`src/rtl/spi_slave_if_burst.sv`:
```
// SPI slave front-end: deserialises {cmd,payload} frames from MOSI and
// serialises RAM read data onto MISO, with read-address tracking and burst reads.
module spi_slave_if_burst #(
   parameter int DATA_W     = 8,
   parameter int BURST_EN   = 1,
   parameter int TX_TIMEOUT = 16
) (
   input  logic              clk,
   input  logic              rst_n,
   input  logic              MOSI,
   input  logic              SS_n,
   input  logic [DATA_W-1:0] tx_data,
   input  logic              tx_valid,
   output logic              MISO,
   output logic [DATA_W+1:0] rx_data,
   output logic              rx_valid,
   output logic              rd_err,
   output logic              busy
);
   localparam int FW = DATA_W + 2;
   localparam int CW = $clog2(FW + 1);
   localparam int TW = (TX_TIMEOUT > 0) ? $clog2(TX_TIMEOUT + 1) : 1;

   localparam logic [2:0] S_IDLE  = 3'd0;
   localparam logic [2:0] S_RECV  = 3'd1;
   localparam logic [2:0] S_WAIT  = 3'd2;
   localparam logic [2:0] S_SEND  = 3'd3;
   localparam logic [2:0] S_BURST = 3'd4;
   localparam logic [2:0] S_DONE  = 3'd5;

   logic [2:0]        state_q, state_d;
   logic [CW-1:0]     cnt_q, cnt_d;
   logic [TW-1:0]     tmr_q, tmr_d;
   logic [FW-2:0]     sr_q, sr_d;
   logic [FW-1:0]     rx_data_q, rx_data_d;
   logic [DATA_W-1:0] tx_sr_q, tx_sr_d;
   logic [DATA_W-1:0] rd_addr_q, rd_addr_d;
   logic              ok_q, ok_d;
   logic              miso_q, miso_d;
   logic              rxv_q, rxv_d;
   logic              err_q, err_d;
   logic [FW-1:0]     frame;
   logic              abort;

   // Frame as it stands once this edge's MOSI bit is shifted in.
   assign frame = {sr_q, MOSI};
   assign abort = SS_n && (state_q == S_RECV || state_q == S_WAIT ||
                           state_q == S_SEND || state_q == S_BURST);

   always_comb begin
      state_d   = state_q;
      cnt_d     = cnt_q;
      tmr_d     = tmr_q;
      sr_d      = sr_q;
      rx_data_d = rx_data_q;
      tx_sr_d   = tx_sr_q;
      rd_addr_d = rd_addr_q;
      ok_d      = ok_q;
      miso_d    = miso_q;
      rxv_d     = 1'b0;
      err_d     = 1'b0;
      if (abort) begin
         state_d = S_IDLE;
         cnt_d   = '0;
         tmr_d   = '0;
         miso_d  = 1'b0;
      end else begin
         case (state_q)
            S_IDLE: if (!SS_n) begin
               sr_d    = frame[FW-2:0];
               cnt_d   = CW'(1);
               state_d = S_RECV;
            end
            S_RECV: begin
               sr_d  = frame[FW-2:0];
               cnt_d = cnt_q + CW'(1);
               if (cnt_q == CW'(FW - 1)) begin
                  cnt_d = '0;
                  if (frame[FW-1:FW-2] == 2'b11) begin
                     if (ok_q) begin
                        rx_data_d = frame;
                        rxv_d     = 1'b1;
                        tmr_d     = '0;
                        state_d   = S_WAIT;
                     end else begin
                        err_d   = 1'b1;
                        state_d = S_DONE;
                     end
                  end else begin
                     rx_data_d = frame;
                     rxv_d     = 1'b1;
                     state_d   = S_DONE;
                     if (frame[FW-1:FW-2] == 2'b10) begin
                        rd_addr_d = frame[DATA_W-1:0];
                        ok_d      = 1'b1;
                     end
                  end
               end
            end
            S_WAIT: begin
               if (tx_valid) begin
                  tx_sr_d = tx_data << 1;
                  miso_d  = tx_data[DATA_W-1];
                  ok_d    = 1'b0;
                  cnt_d   = CW'(1);
                  tmr_d   = '0;
                  state_d = S_SEND;
               end else if (TX_TIMEOUT != 0) begin
                  if (tmr_q == TW'(TX_TIMEOUT - 1)) begin
                     err_d   = 1'b1;
                     tmr_d   = '0;
                     state_d = S_DONE;
                  end else begin
                     tmr_d = tmr_q + TW'(1);
                  end
               end
            end
            S_SEND: begin
               if (cnt_q != CW'(DATA_W)) begin
                  miso_d  = tx_sr_q[DATA_W-1];
                  tx_sr_d = tx_sr_q << 1;
                  cnt_d   = cnt_q + CW'(1);
               end else begin
                  miso_d = 1'b0;
                  cnt_d  = '0;
                  // SS_n is known low here, so a burst continues at the next address.
                  if (BURST_EN != 0) begin
                     rd_addr_d = rd_addr_q + DATA_W'(1);
                     rx_data_d = {2'b10, rd_addr_q + DATA_W'(1)};
                     rxv_d     = 1'b1;
                     ok_d      = 1'b1;
                     state_d   = S_BURST;
                  end else begin
                     state_d = S_DONE;
                  end
               end
            end
            S_BURST: begin
               rx_data_d = {2'b11, {DATA_W{1'b0}}};
               rxv_d     = 1'b1;
               tmr_d     = '0;
               state_d   = S_WAIT;
            end
            S_DONE: if (SS_n) state_d = S_IDLE;
            default: state_d = S_IDLE;
         endcase
      end
   end

   always_ff @(posedge clk or negedge rst_n) begin
      if (!rst_n) begin
         state_q   <= S_IDLE;
         cnt_q     <= '0;
         tmr_q     <= '0;
         sr_q      <= '0;
         rx_data_q <= '0;
         tx_sr_q   <= '0;
         rd_addr_q <= '0;
         ok_q      <= 1'b0;
         miso_q    <= 1'b0;
         rxv_q     <= 1'b0;
         err_q     <= 1'b0;
      end else begin
         state_q   <= state_d;
         cnt_q     <= cnt_d;
         tmr_q     <= tmr_d;
         sr_q      <= sr_d;
         rx_data_q <= rx_data_d;
         tx_sr_q   <= tx_sr_d;
         rd_addr_q <= rd_addr_d;
         ok_q      <= ok_d;
         miso_q    <= miso_d;
         rxv_q     <= rxv_d;
         err_q     <= err_d;
      end
   end

   assign MISO     = miso_q;
   assign rx_data  = rx_data_q;
   assign rx_valid = rxv_q;
   assign rd_err   = err_q;
   assign busy     = (state_q != S_IDLE);

endmodule

```
`config.mk`:
```
export PLATFORM = ihp-sg13g2
export DESIGN_NAME = spi_slave_if_burst
export DESIGN_NICKNAME = d
export VERILOG_FILES = /design/src/rtl/spi_slave_if_burst.sv
export SDC_FILE = /design/constraint.sdc
export NUM_CORES = 1
export LEC_CHECK = 0
export BUFFER_PORTS_ARGS = -buffer_cell sg13g2_buf_2
export CORE_MARGIN = 17
export CORE_UTILIZATION = 50
export CTS_CLUSTER_SIZE = 6
export DETAILED_ROUTE_END_ITERATION = 10
export PLACE_DENSITY = 0.79
export SYNTH_ARGS = -nofsm -noshare
export SYNTH_HDL_FRONTEND = slang
export SYNTH_SLANG_ARGS = --single-unit
export TNS_END_PERCENT = 30
```
`constraint.sdc`:
```
create_clock -name clk -period 1.1 [get_ports clk]
set_clock_uncertainty 0.05 [all_clocks]
set_input_delay 0.22 -clock clk [delete_from_list [all_inputs] [get_ports clk]]
set_output_delay 0.22 -clock clk [all_outputs]
set_load 0.02 [all_outputs]
```
Word level (Yosys, flattened, before mapping)
Index checks and enable logic that the tools add are counted.
Operators by class
  bitwise operators: 1
  equality and inequality tests: 26
  multiplexer cells: 61
  $add $sub $neg: 3
  reductions and logical operators: 23
Operators by type and width (number)
  2-to-1 mux 8 bit: 6
  2-to-1 mux 10 bit: 4
  case mux 8 bit (2 select lines): 2
  2-to-1 mux 5 bit: 6
  case mux 10 bit (3 select lines): 1
  2-to-1 mux 3 bit: 9
  2-to-1 mux 4 bit: 5
  2-to-1 mux 1 bit: 19
  inequality test 3 bit (second input constant): 6
  case mux 3 bit (6 select lines): 1
  case mux 9 bit (2 select lines): 1
  case mux 4 bit (4 select lines): 1
  case mux 5 bit (3 select lines): 1
  nonzero test 3 bit: 4
  AND reduction 5 bit: 2
  2-to-1 mux 9 bit: 1
  adder 8 x 1 -> 8 bit (second input constant): 1
  inequality test 2 bit (second input constant): 4
  AND reduction 4 bit: 2
  AND reduction 7 bit: 1
  == test 3 x 2 -> 1 bit (second input constant): 2
  == test 3 bit (second input constant): 2
  inequality test 2 x 1 -> 1 bit (second input constant): 3
  inequality test 3 x 2 -> 1 bit (second input constant): 2
  20 further kinds: 28
Word-level totals
  logic and storage cells: 125
  input port bits: 13
  bits in registers: 51
  output and inout port bits: 14

Logic depth before layout (Yosys ltp)
Gate-level depths: netlist (run 1).
  depth after elaboration: 7
  gate-level depth with buffers: 8
  gate-level depth less buffers: 5

Worst setup path before layout (run 1)
OpenSTA, ideal clock, no wires.
  path kind: reg-to-reg
  start point: register cnt_q[0]
  end point: register rx_data_q[4] (netlist: rx_data[4])
  data required time: 0.929 ns
  arrival time: 1.049 ns
  library setup time: 0.121 ns
  cell stages (with the launch flop): 9
  setup slack: -0.120 ns
  buffers on the path: 3
  clock period less this slack: 1.220 ns
  cells stage by stage: dfrbpq_1 > buf_8 > xor2_1 > nand4_1 > a221oi_1 > buf_4 > buf_8 > nor2_1 > a21oi_2
On the way
  longest elaborated chain between the ends: 3
  elaborated cells between the ends (all ways): 5
  those cells by class: eq/ne (4); reduce/logical (1)
RTL lines
  start, declared: RTL line 32  | logic [CW-1:0] cnt_q, cnt_d;
  start signal, assigned: RTL line 165  | cnt_q <= cnt_d;
  inequality test 4 bit or == test 4 bit (tied branches): RTL line 119, 77
  inequality test 2 bit (no source line) or inequality test 2 x 1 -> 1 bit (tied branches)
  AND reduction 5 bit (no source line) (*)
  end signal, assigned: RTL line 168  | rx_data_q <= rx_data_d;
  end, declared: RTL line 35  | logic [FW-1:0] rx_data_q, rx_data_d;
Mark *: on every way between the ends. The rest lies on a longest branch, timed or not.
A chain may end at the register's enable or synchronous reset.

Final worst setup path (run 1)
  start point: register state_q[1]
  end point: register rd_addr_q[3]
On the way
  longest elaborated chain between the ends: 7
  elaborated cells between the ends (all ways): 16
  those cells by class: eq/ne (8); mux (1); bitwise (1); reduce/logical (6)
RTL lines
  start, declared: RTL line 31  | logic [2:0] state_q, state_d;
  start signal, assigned: RTL line 164  | state_q <= state_d;
  == test 3 x 1 -> 1 bit or == test 3 x 2 -> 1 bit (tied branches): RTL line 47, 68
  logical OR 1 bit (2 in series): RTL line 47  | assign abort = SS_n && (state_q == S_RECV || state_q == S_WAIT ||
  logical OR 1 bit: RTL line 48  | state_q == S_SEND || state_q == S_BURST);
  logical AND 1 bit: RTL line 47
  inverter 1 bit (no source line)
  AND reduction 6 bit (no source line)
  end signal, assigned: RTL line 170  | rd_addr_q <= rd_addr_d;
  end, declared: RTL line 37  | logic [DATA_W-1:0] rd_addr_q, rd_addr_d;
Several ways; a longest one is shown, not always the timed one.

==> results of run 1 <==
-- state kept, by name, summed over array words and instances, names as in the netlist --
signal and flops:
tmr_q 5, MISO 1, cnt_q 4, tx_sr_q 7, rd_addr_q 8, state_q 3
rx_data 10, rd_err 1, ok_q 1, rx_valid 1, sr_q 9
-- path summary, 6_finish.rpt --
path	startpoint	to	cells past startpoint
max	state_q[1]	rd_addr_q[3]	8
min	MOSI	sr_q[0]	2
max reg2reg	state_q[1]	rd_addr_q[3]	8
min reg2reg	tmr_q[4]	tmr_q[4]	1
max in group asynchronous	rst_n	rx_data[2]	3
min in group asynchronous	rst_n	rd_addr_q[4]	1
-- worst max-delay path: stages (launching register included) --
cell	delay (ps)
dfrbpq_2	210
xor2_1	140
buf_1	90
buf_2	70
nand3_1	120
nor3_2	110
buf_2	130
and2_2	130
a221oi_1	80
-- repair_timing --
action	4_1_cts	5_1_grt
endpoints found under the hold margin	0	0
setup endpoints to repair	35	42
setup buffers	11	3
resized for setup	13	14
pin swaps	9	9
-- power breakdown --
| group | switching [mW] | internal, mW |
|---|---|---|
| registers | 0.100 | 2.74 |
| logic | 0.307 | 0.281 |
| clock network | 0.398 | 0.328 |
| total | 0.806 | 3.35 |
-- cells in the mapped netlist --
library cell / number
or2_1: 2
nor2b_2: 1
nand2_1: 22
or2_2: 1
o21ai_1: 22
xnor2_1: 4
and3_1: 3
and2_1: 7
a221oi_1: 5
buf_1: 6
nor4_1: 3
buf_8: 4
and4_1: 1
a21o_1: 9
nor2b_1: 4
nor2_1: 26
nor3_2: 2
a21oi_1: 20
inv_1: 18
dfrbpq_1: 50
xor2_1: 4
buf_4: 2
mux2_1: 21
buf_2: 4
a21oi_2: 2
nand2b_1: 11
nor3_1: 9
nand4_1: 2
nand3_1: 12
a22oi_1: 14
or3_1: 3
-- routing by layer --
layer / vias up / GRT usage (%)
Metal3: 64 / 11.9
Metal5: - / 0
Metal1: 1315 / -
Metal4: 2 / 0
Metal2: 1083 / 18.2
-- final cells by class --
type,count,area [sq um],area share (%)
Clock buffer,10,138,2.24
Timing Repair Buffer,128,1170,19.0
Clock inverter,6,32.7,0.530
Multi-Input combinational cell,210,2260,36.7
Inverter,18,99.8,1.62
Sequential cell,50,2460,39.9
-- through the flow --
step                power [mW]  instances  setup TNS [ps]  utilization [%]
finish                    4.15        422           -2980             65.9
detailed placement        3.43        392           -1690             61.8
CTS                       4.16        419           -1100             64.9
floorplan                 3.18        294            -853                -
global placement          3.41        392            -960             61.8
global route              4.32        422           -6220             65.9
-- cell families (layout without fill, tap and decap cells) --
kind of cell / Yosys count / in the layout
XOR/XNOR: 8 / 8
AND/OR/NAND/NOR: 109 / 109
multiplexers: 21 / 21
AO/OA/AOI/OAI: 72 / 72
flip-flops: 50 / 50
buffers and inverters: 34 / 162
-- cell usage in the layout (no fill, tap or decap), drive strengths merged --
cell type | netlist | layout
nand2 | 22 | 22
and3 | 3 | 3
inv | 18 | 24
nand4 | 2 | 2
xnor2 | 4 | 4
and4 | 1 | 1
a21o | 9 | 9
o21ai | 22 | 22
nor3 | 11 | 11
a221oi | 5 | 5
nor4 | 3 | 3
xor2 | 4 | 4
or2 | 3 | 3
nor2b | 5 | 5
dfrbpq | 50 | 50
nand2b | 11 | 11
or3 | 3 | 3
nor2 | 26 | 26
and2 | 7 | 7
a21oi | 22 | 22
nand3 | 12 | 12
a22oi | 14 | 14
mux2 | 21 | 21
buf | 16 | 138
==> results.py, run 1 <==
metrics = {
    "sta": {
        "setup-violations-final": 36,
        "whs_ps": 146,
        "drv_fanout": 0,
        "slew_headroom_pct": 91.1,
        "worst_pin_slew_ps": 223,
        "slew_viol_final": 0,
        "setup_slack_ps": -145,
        "min_period_ps": 1250,
        "hold_viol": 0,
        "min_period_over_period_pct": 113,
        "rsz0062_at_grt": "yes",
        "max_freq_mhz": 803,
    },
    "final_layout": {
        "nets": 430,
        "area_growth_syn_to_layout_pct": 24.3,
        "finalInstanceArea_sq_um": 6160,
        "layout-drive-gt1-share_pct": 22.5,
        "filler_cell_count": 457,
        "n_antenna_cell": 0,
    },
    "detailed_routing": {
        "detail_route.wirelength_um": 9160,
        "ant_nets": 0,
        "first_iter_violations": 209,
        "dr.max_layer_used": "Metal5",
        "drt_first_pass_iters": 4,
        "vias_per_cell": 5.84,
        "drt-wirelength-per-cell_um": 21.7,
        "wl_metal4_um": 289,
        "metal2_length_um": 4720,
        "dr_wl_metal3_um": 4140,
        "vias": 2464,
        "drcViolationCount": 0,
    },
    "synthesis": {
        "synthMuxAreaShare_pct": 7.69,
        "syn-num-nets": 307,
        "synth_comb_area_leader": "simple AND/OR/NAND/NOR gates",
        "synth-xor-area-share_pct": 2.34,
        "ys_types": 31,
        "synth.top_cell.area_share_pct": 49.4,
        "synthCells": 294,
        "yosys_warnings": 1,
        "synth-seq-cells": 50,
        "synth_area_leaders": "dfrbpq_1, mux2_1, o21ai_1",
        "syn-cell-area_sq_um": 4960,
        "syn_area_per_cell_sq_um": 16.9,
        "yosys.area_share.simple_pct": 19.3,
        "yosys.area.top_type": "dfrbpq_1",
        "ys_seq_area_share_pct": 49.4,
        "synth-compound-area-share_pct": 15.1,
    },
    "placement": {
        "numPortBuffers": 26,
        "gp_congestion": 0.475,
        "place_ws_ps": -96.1,
        "hpwl_um": 7070,
        "place_area_sq_um": 5770,
    },
    "die": {
        "io_pins": 27,
        "core.rowCount": 25,
        "die_height_um": 134,
        "core_region_area_sq_um": 9340,
        "tapCellCount": 0,
        "die-area_sq_um": 17800,
        "fp.dieW_um": 134,
        "start_util_pct": 53.0,
    },
    "global_routing": {
        "grt_use_total_pct": 7.36,
        "antenna_found_initial": 0,
        "grt_pass1_vias": 2506,
        "grt_pass1_wl_um": 14900,
        "globalRouteOverflowTotal": 0,
        "grt_max_degree": 9,
    },
    "clock_network": {
        "clockRootBuffer": "buf_4",
        "clk_latency_ps": 240,
        "cts_tree": "built",
        "cts_buffers": 9,
        "clk_pin_slew_ps": 50,
        "htreeDepth": 3,
        "cts_buffer_depth": 2,
        "cts_hold_buffers": 0,
        "cts_sinks": 50,
    },
    "worst_setup_path": {
        "worstPathRequired_ps": 1170,
        "rrSetupSlack_ps": -150,
        "critPathMaxFanout": 5,
        "critPathKind": "flip-flop to flip-flop",
        "arrival_ps": 1310,
        "startpoint_type": "flip-flop",
        "crit_path_end_kind": "flip-flop",
    },
    "power_and_ir_drop": {
        "leakage_nw": 239,
        "ir_worst_vdd_mv": 7.19,
        "power_density_nw_per_um2": 674,
    },
    "job": {
        "cap_violations": 0,
    },
    "status": {
        "status": "complete, but fails checks",
        "violations": "negative setup slack",
    },
    "hold_path": {
        "hold_class": "primary input to flip-flop",
    },
}
No activity file was read; power rests on OpenSTA's default activity.
==> run 2, diff against run 1 <==
- clock period: 1.1 -> 1.04 ns (I/O delays scaled with it)
==> run 2 against run 1 <==
The flow still finishes with violations (negative setup slack). Critical endpoint is now rd_addr_q[2]. Sequential share of layout area decreased by 0.52 points. Fmax decreased by 1.9%. Largest power group unchanged. Sequential power increased by 6%. Largest cell class unchanged. Worst setup slack got worse by 84 ps. Clock power increased by 4.5%.
==> results.py, run 2 (synthesis results as in run 1) <==
metrics = {
    "status": {
        "status": "complete, but fails checks",
        "violations": "negative setup slack",
    },
    "global_routing": {
        "grt_pass1_wl_um": 15500,
        "grt_pass1_vias": 2571,
        "grt_use_total_pct": 7.60,
        "grt_max_degree": 9,
        "antenna_found_initial": 0,
        "globalRouteOverflowTotal": 0,
    },
    "sta": {
        "setup_slack_ps": -230,
        "slew_viol_final": 0,
        "min_period_ps": 1270,
        "hold_viol": 0,
        "worst_pin_slew_ps": 234,
        "min_period_over_period_pct": 122,
        "rsz0062_at_grt": "yes",
        "slew_headroom_pct": 90.7,
        "drv_fanout": 0,
        "max_freq_mhz": 788,
        "setup-violations-final": 41,
    },
    "clock_network": {
        "htreeDepth": 3,
        "clk_latency_ps": 240,
        "clockRootBuffer": "buf_4",
        "clk_pin_slew_ps": 50,
        "cts_hold_buffers": 0,
        "cts_tree": "built",
        "cts_sinks": 50,
        "cts_buffer_depth": 2,
        "cts_buffers": 9,
    },
    "hold_path": {
        "hold_class": "primary input to flip-flop",
        "min_from": "MOSI",
        "min_to": "sr_q[0]",
        "hold_depth": 2,
    },
    "detailed_routing": {
        "drt-wirelength-per-cell_um": 22.4,
        "detail_route.wirelength_um": 9660,
        "first_iter_violations": 149,
        "drcViolationCount": 0,
        "vias_per_cell": 5.99,
        "vias": 2581,
        "drt_first_pass_iters": 4,
        "ant_nets": 0,
    },
    "worst_setup_path": {
        "startpoint_type": "flip-flop",
        "arrival_ps": 1320,
        "critPathKind": "flip-flop to flip-flop",
        "crit_path_end_kind": "flip-flop",
        "worst-path-buf-inv": 2,
        "rr_worst_depth": 7,
        "cpMaxStageDelayCell": "dfrbpq_2",
        "critPathTopFamily": "simple AND/OR/NAND/NOR gates",
        "rrSetupSlack_ps": -230,
        "worstPathRequired_ps": 1090,
        "path_cells": "xor2_1, buf_1, nand3_1, nor3_2, buf_2, and2_2, a221oi_1",
        "critPathMaxFanout": 4,
        "crit_path_max_incr_delay_ps": 210,
        "r2r-start": "state_q[1]",
        "r2r-end": "rd_addr_q[2]",
    },
    "placement": {
        "gp_congestion": 0.479,
        "numPortBuffers": 26,
        "hpwl_um": 7370,
        "place_area_sq_um": 5840,
    },
    "die": {
        "die-area_sq_um": 17800,
        "tapCellCount": 0,
        "fp.dieW_um": 134,
        "start_util_pct": 53.0,
        "core.rowCount": 25,
        "core_region_area_sq_um": 9340,
        "io_pins": 27,
        "die_height_um": 134,
    },
    "job": {
        "cap_violations": 0,
    },
    "final_layout": {
        "n_antenna_cell": 0,
        "finalInstanceArea_sq_um": 6240,
        "largest_reg_flops": 10,
        "nets": 440,
        "layout-drive-gt1-share_pct": 23.4,
        "area_growth_syn_to_layout_pct": 25.9,
        "filler_cell_count": 457,
        "final_cell_mix": "buf_1, buf_2, dfrbpq_1, inv_1, o21ai_1",
        "final_core_util_pct": 66.7,
        "final_common_cell": "buf_1",
    },
    "power_and_ir_drop": {
        "ir_worst_vdd_mv": 6.01,
        "leakage_nw": 235,
        "finalPower_mw": 4.41,
        "power_density_nw_per_um2": 707,
    },
}
## run 2: through the flow
step	cells	setup slack, ps	hold WS [ps]	TNS [ps]
after detailed placement	406	-195	230	-4070
after floorplan	294	-134	207	-2520
final	431	-230	134	-4630
after global placement	406	-156	218	-2680
after CTS	428	-168	125	-3730
after global routing	431	-300	112	-7650
## run 2: repair_timing
item                                    4_1_cts  5_1_grt
setup buffers                                 7        3
endpoints found under the setup margin       42       48
endpoints found under the hold margin         0        0
pin swaps                                    10       11
resized for setup                            18       17
## run 2: report_power, final
group | internal, mW | switching [mW] | total [mW]
clock | 0.336 | 0.423 | 0.759
sequential | 2.89 | 0.105 | 3.00
combinational | 0.313 | 0.341 | 0.654
## run 2: worst max path at each step
| stage | end | cells past startpoint | start | slack (ps) |
|---|---|---|---|---|
| 3_5_place_dp | rd_addr_q[2] | 6 | state_q[2] | -200 |
| 5_1_grt | rd_addr_q[0] | 7 | state_q[1] | -300 |
| 4_1_cts | rx_data[7] | 7 | state_q[1] | -170 |
| 6_report | rd_addr_q[2] | 7 | state_q[1] | -230 |
| 3_3_place_gp | rd_addr_q[2] | 6 | state_q[2] | -160 |
| 2_1_floorplan | rx_data[4] | 8 | cnt_q[0] | -130 |
## run 2: area by class of cell
class | count | area [sq um] | area share, %
sequential | 50 | 2450 | 39.4
multi-input combinational | 210 | 2300 | 37.0
timing repair buffer | 138 | 1210 | 19.5
clock buffer | 9 | 131 | 2.09
inverter | 18 | 99.8 | 1.60
clock inverter | 6 | 32.7 | 0.524
## run 2: per-layer routing
metal,wire length [um],GRT usage [%],up-vias
Metal1,-,-,1333
Metal2,5140,19.8,1151
Metal3,4100,11.6,97
Metal4,418,0,0
Metal5,0,0,-
## run 2: worst reg2reg max path, delay by kind of cell (launching register included)
family	cells	stage delay (ps)
AND/OR/NAND/NOR	3	440
buffers and inverters	2	230
flip-flops	1	210
XOR/XNOR	1	130
AO/OA/AOI/OAI	1	80
